**config.mk**
```make
export PLATFORM = asap7
export DESIGN_NAME = memwb_skid
export DESIGN_NICKNAME = d
export VERILOG_FILES = /design/src/rtl/memwb_skid.sv
export SDC_FILE = /design/constraint.sdc
export NUM_CORES = 2
export LEC_CHECK = 0
export BUFFER_PORTS_ARGS = -buffer_cell BUFx2_ASAP7_75t_R
export CAP_MARGIN = 20
export CORE_ASPECT_RATIO = 0.8
export CORE_MARGIN = 3
export CORE_UTILIZATION = 30
export CORNER = TC
export CTS_CLUSTER_DIAMETER = 25
export DETAILED_ROUTE_END_ITERATION = 16
export GPL_ROUTABILITY_DRIVEN = 0
export PLACE_DENSITY = 0.59
export SLEW_MARGIN = 20
export SYNTH_ARGS = -nofsm -noshare
export SYNTH_HDL_FRONTEND = slang
export SYNTH_SLANG_ARGS = --single-unit
```
**constraint.sdc**
```tcl
# times in ps, capacitances in fF
create_clock -name clk -period 13120 [get_ports clk]
set_input_delay 656 -clock clk [delete_from_list [all_inputs] [get_ports clk]]
set_output_delay 656 -clock clk [all_outputs]
set_load 5 [all_outputs]
```
**src/rtl/memwb_skid.sv**
```systemverilog
// memwb_skid: two-entry elastic MEM/WB stage.
//
// Holds up to two writeback payloads: a main entry M (drives every output)
// and a skid entry S that catches the one extra payload MEM may send in the
// cycle writeback stalls. in_ready is taken from a register, so out_ready
// has no combinational path back to MEM. Write enables are gated with the
// main valid bit, so bubbles and flushed entries never write a register file.
//
// Ports:
//   clk, reset         rising-edge clock, asynchronous active-high reset
//   flush              synchronous discard of held and incoming entries
//   in_valid/in_ready  MEM-side handshake (in_ready registered)
//   *_in               payload from MEM (scalar, vector, ALU, rd, control, VL)
//   out_valid/out_ready writeback-side handshake
//   *_out              held payload (M contents) and gated write enables
//   occupancy          number of held entries, 0..2
module memwb_skid #(
    parameter int XLEN       = 32,
    parameter int VLEN       = 512,
    parameter int RD_W       = 5,
    parameter int VL_W       = 2,
    parameter int ZERO_GUARD = 1
) (
    input  logic              clk,
    input  logic              reset,
    input  logic              flush,
    input  logic              in_valid,
    output logic              in_ready,
    input  logic [XLEN-1:0]   readdata_in,
    input  logic [VLEN-1:0]   readdata512_in,
    input  logic [XLEN-1:0]   alu_result_in,
    input  logic [RD_W-1:0]   rd_in,
    input  logic              memtoreg_in,
    input  logic              regwrite_in,
    input  logic              WVRwrite_in,
    input  logic              SVRwrite_in,
    input  logic              NSRwrite1_in,
    input  logic [VL_W-1:0]   VL_in,
    output logic              out_valid,
    input  logic              out_ready,
    output logic [XLEN-1:0]   readdata_out,
    output logic [VLEN-1:0]   readdata512_out,
    output logic [XLEN-1:0]   alu_result_out,
    output logic [RD_W-1:0]   rd_out,
    output logic              memtoreg_out,
    output logic [VL_W-1:0]   VL_out,
    output logic              regwrite_out,
    output logic              WVRwrite_out,
    output logic              SVRwrite_out,
    output logic              NSRwrite1_out,
    output logic [1:0]        occupancy
);

    // Packed payload layout, LSB first:
    // NSRwrite1, SVRwrite, WVRwrite, regwrite, memtoreg, VL, rd, alu, vec, scalar.
    localparam int VL_LO    = 5;
    localparam int RD_LO    = VL_LO + VL_W;
    localparam int ALU_LO   = RD_LO + RD_W;
    localparam int VEC_LO   = ALU_LO + XLEN;
    localparam int RDATA_LO = VEC_LO + VLEN;
    localparam int PW       = RDATA_LO + XLEN;

    localparam int NSR_BIT  = 0;
    localparam int SVR_BIT  = 1;
    localparam int WVR_BIT  = 2;
    localparam int RW_BIT   = 3;
    localparam int MTR_BIT  = 4;

    localparam logic GUARD_EN = (ZERO_GUARD != 0);

    logic [PW-1:0] in_bundle_s;
    logic [PW-1:0] m_r, m_n_s;
    logic [PW-1:0] s_r, s_n_s;
    logic          mv_r, mv_n_s;
    logic          sv_r, sv_n_s;
    logic          accept_s, drain_s;
    logic          in_ready_r;
    logic [1:0]    occupancy_r;
    logic          regwrite_r, wvrwrite_r, svrwrite_r, nsrwrite_r;
    logic          regwrite_n_s, wvrwrite_n_s, svrwrite_n_s, nsrwrite_n_s;
    logic          rd_nonzero_s;

    assign in_bundle_s = {readdata_in, readdata512_in, alu_result_in, rd_in,
                          VL_in, memtoreg_in, regwrite_in, WVRwrite_in,
                          SVRwrite_in, NSRwrite1_in};

    // in_ready_r always equals ~sv_r; it is kept as its own flop so the
    // port is a pure register output.
    assign accept_s = in_valid & in_ready_r;
    assign drain_s  = mv_r & out_ready;

    // Next-state selection for both entries, highest priority first.
    always_comb begin
        m_n_s  = m_r;
        s_n_s  = s_r;
        mv_n_s = mv_r;
        sv_n_s = sv_r;
        if (flush) begin
            // Anything arriving this cycle is dropped along with held data.
            mv_n_s = 1'b0;
            sv_n_s = 1'b0;
        end else if ((~mv_r | drain_s) & sv_r) begin
            // S is older than any new input; in_ready is low so none arrives.
            m_n_s  = s_r;
            mv_n_s = 1'b1;
            sv_n_s = 1'b0;
        end else if (~mv_r | drain_s) begin
            if (accept_s) begin
                m_n_s  = in_bundle_s;
                mv_n_s = 1'b1;
            end else begin
                mv_n_s = 1'b0;
            end
        end else if (accept_s) begin
            // M is stalled; the accepted payload parks in the skid entry.
            s_n_s  = in_bundle_s;
            sv_n_s = 1'b1;
        end else begin
            m_n_s  = m_r;
            s_n_s  = s_r;
        end
    end

    // Gated write enables computed from the next main entry so they can be
    // registered alongside it.
    always_comb begin
        rd_nonzero_s = (m_n_s[RD_LO +: RD_W] != {RD_W{1'b0}});
        regwrite_n_s = m_n_s[RW_BIT]  & mv_n_s & (~GUARD_EN | rd_nonzero_s);
        wvrwrite_n_s = m_n_s[WVR_BIT] & mv_n_s;
        svrwrite_n_s = m_n_s[SVR_BIT] & mv_n_s;
        nsrwrite_n_s = m_n_s[NSR_BIT] & mv_n_s;
    end

    // State, payload and registered status outputs.
    always_ff @(posedge clk or posedge reset) begin
        if (reset) begin
            m_r         <= {PW{1'b0}};
            s_r         <= {PW{1'b0}};
            mv_r        <= 1'b0;
            sv_r        <= 1'b0;
            in_ready_r  <= 1'b1;
            occupancy_r <= 2'd0;
            regwrite_r  <= 1'b0;
            wvrwrite_r  <= 1'b0;
            svrwrite_r  <= 1'b0;
            nsrwrite_r  <= 1'b0;
        end else begin
            m_r         <= m_n_s;
            s_r         <= s_n_s;
            mv_r        <= mv_n_s;
            sv_r        <= sv_n_s;
            in_ready_r  <= ~sv_n_s;
            occupancy_r <= {1'b0, mv_n_s} + {1'b0, sv_n_s};
            regwrite_r  <= regwrite_n_s;
            wvrwrite_r  <= wvrwrite_n_s;
            svrwrite_r  <= svrwrite_n_s;
            nsrwrite_r  <= nsrwrite_n_s;
        end
    end

    assign in_ready        = in_ready_r;
    assign out_valid       = mv_r;
    assign occupancy       = occupancy_r;
    assign readdata_out    = m_r[RDATA_LO +: XLEN];
    assign readdata512_out = m_r[VEC_LO +: VLEN];
    assign alu_result_out  = m_r[ALU_LO +: XLEN];
    assign rd_out          = m_r[RD_LO +: RD_W];
    assign VL_out          = m_r[VL_LO +: VL_W];
    assign memtoreg_out    = m_r[MTR_BIT];
    assign regwrite_out    = regwrite_r;
    assign WVRwrite_out    = wvrwrite_r;
    assign SVRwrite_out    = svrwrite_r;
    assign NSRwrite1_out   = nsrwrite_r;

endmodule

```
==> results.md <==
- Status: complete, no violations
- Max-Cap Viols: 0
- Slowest-stage cell, CP: OR4x2
- Critical path fanouts, max: 100
- Cell-by-cell trace of the critical path: BUFx2, OR2x2, OR4x2, BUFx10, BUFx24, BUFx3, BUFx3, BUFx6f, NAND2x1, OA21x2
- Nets@finish: ~7900
- Area share of the leading cell type in the synthesized netlist: a little over half
- CP required: 13198 ps
- Reg clk slew, reported paths: between 15 and 20 ps
- Yosys warns: 1
- Clk sinks: 1184
- Clock Latency Late Sink: 103 ps
- Setup crit end kind: register
- Initial DRC count: ~2100
- Final period utilization: between 10% and 20%
- Final min period: between 1000 and 1500 ps
- Root buf cell: BUFx16f
- Crit-path leading delay family: buffers and inverters
- Post-Synthesis Cells: approximately 5700
- Share of cells above drive strength 1: between 30% and 40%
- Synth unique cells: 28
- VDD IR-drop max: about 0.22 mV
- Synth-to-Final Area Change: 15.8%
- Maximum clock frequency: 0.754 GHz
- Synthesized area: between 800 and 900 um^2
- # rows: 173
- Drt wl/cell: roughly 3.4 um
- Hold Path Class: reg -> reg
- Slowest stage delay, CP: 102 ps
- Via count: between 50000 and 60000
- Crit Path Category: in -> reg
- Final hold violation count: 0
- Die Area: between 3000 and 4000 um^2
- Post-synthesis register bit count: 1184
- Clk_skew: about 13 ps
- Pre-antenna DRT Iters: 5
- RSZ-0062 raised after global routing: false
- # DRC: 0
- Vias in the first global route: 51100
- Die X: between 60 and 70 um
- Final setup viols: 0
- # fillers: about 13000
- Pwr Total: about 0.34 mW
- Arr. time, crit path: ~1400 ps
- Number of CTS-inserted buffers: 68
- CTS tree: built
- DRT Wirelength: between 20000 and 30000 um
- Max-slew violations: 0
- CP most frequent cell: BUFx3
- Setup bufs post-CTS: 0
- Dpl hpwl: about 20000 um
- Port bufs: around 1200
- Die Y: around 53 um
- DR vias/cell: roughly 7.5
- # IOs: between 1000 and 1500
- H-tree Lvls: 3
- CP startpoint kind: input port
- Area contributors post-synth: DFFASRHQNx1 (54%), OA21x2 (14%), AO221x1 (10%)
- Sequential-to-total area share from yosys stat: 53.9%
- Core footprint: between 2000 and 3000 um^2
- First-pass GRT wire length: about 37000 um
- Clock tree buffer depth: 3
- Post-synth ARST share: 100%
- Initial core utilization: a little under a third
- Top_reg_cell synth: DFFASRHQNx1
- Post-cts sizing count: 0
- Pwr dens: between 300 and 400 nW/um^2
- GRT Overall Usage: ~9.0%
- Static leakage: 621 nW
- Ant. Diodes: 0
- GRT overflow: 0
- Largest net degree at the start of global routing: 156
- Syn_area_per_cell: approximately 0.15 um^2
- Final setup TNS: 0 ps
- Remaining antenna violation count after routing: 0
- Max-slew headroom: between 10% and 20%
- Hold-fix buffers at CTS: 0
- Slew of the pin with the lowest slew margin: between 200 and 300 ps
- CP bufs+invs: 6
- Yosys top cell by area: DFFASRHQNx1
layer usage:
layer,track usage (%),routed length (um),vias to the layer above
M3,16.5,11900,4465
M5,5.59,2920,8
M2,16.8,7960,33600
M6,0.0550,24,2
M4,5.56,4160,1190
M7,0,0,-
M1,-,-,19900
final timing paths:
path,from,slack [ps],end,cells after the start
max,out_ready,11794,s_r[139]$_DFFE_PP0P_,10
min,m_r[1]$_DFF_PP0_,55,m_r[1]$_DFF_PP0_,1
max reg2reg,out_valid$_DFF_PP0_,12286,s_r[139]$_DFFE_PP0P_,9
min reg2reg,m_r[1]$_DFF_PP0_,55,m_r[1]$_DFF_PP0_,1
max in group asynchronous,reset,11936,m_r[274]$_DFFE_PP0P_,7
min in group asynchronous,reset,564,s_r[564]$_DFFE_PP0P_,2
cells by family (layout without fill, tap and decap cells):
kind of cell / Yosys count / in the layout / share of synthesized area (%)
other cells: 1 / 1184 / 0.00525
compound gates: 1768 / 1768 / 24.7
flops: 1184 / 1184 / 53.9
buf+inv: 2161 / 2573 / 14.9
simple gates: 613 / 613 / 6.46
cells in the final DEF, fill, tap and decap left out, types with 15 or more instances in the layout:
master	n
OA21x2	1169
NAND2x1	588
AO221x1	579
INVx1	1183
BUFx10	15
DFFASRHQNx1	1184
TIEHIx1	1184
BUFx2	1193
BUFx24	79
BUFx3	49
Yosys cell counts (5+ instances only):
cell type	count
BUFx2	923
NAND2x1	588
BUFx4f	20
INVx1	1185
AO221x1	579
BUFx3	29
AND2x2	8
OA21x2	1169
AOI22x1	5
AO32x1	7
OR4x1	5
DFFASRHQNx1	1184
per-stage QoR:
step | hold WS, ps | cells | setup slack [ps] | cell area, um^2 | util, %
after global placement | 54.2 | 7707 | 11780 | 921 | 33.5
final | 54.8 | 7843 | 11794 | 965 | 35.1
after global routing | 55.8 | 7843 | 11809 | 965 | 35.1
after CTS | 54.8 | 7831 | 11897 | 960 | 34.9
after floorplan | 52.9 | 6910 | 7982 | 885 | -
after detailed placement | 55.1 | 7708 | 11781 | 922 | 33.5
worst reg2reg max path: stages (launching register included):
cell and delay, ps:
DFFASRHQNx1 72, OR2x2 46, OR4x2 104, BUFx10 62, BUFx24 76, BUFx3 152
BUFx3 74, BUFx6f 82, NAND2x1 115, OA21x2 28
cell type report:
type | instances | area (um^2) | share of cell area (%)
repair buffers | 1264 | 98.9 | 10.2
well taps | 521 | 15.2 | 1.57
tie cells | 1184 | 51.8 | 5.37
flip-flops and latches | 1184 | 449 | 46.5
clock inverters | 26 | 3.81 | 0.394
multi-input cells | 2381 | 260 | 27.0
clock buffers | 97 | 34.4 | 3.56
inverters | 1186 | 52.0 | 5.39
sequential cells by signal, indices dropped and copies added (netlist names):
signal,count
NSRwrite1_out,1
SVRwrite_out,1
WVRwrite_out,1
in_ready,1
m_r,588
occupancy,2
out_valid,1
regwrite_out,1
s_r,588
report_power, final:
group	total, mW	leakage (nW)	internal, mW	switching (mW)
clock network	0.100	58.8	0.0598	0.0405
registers	0.140	221	0.128	0.0123
logic	0.101	341	0.0440	0.0564
Note: power is estimated with default switching activity, not from simulation.
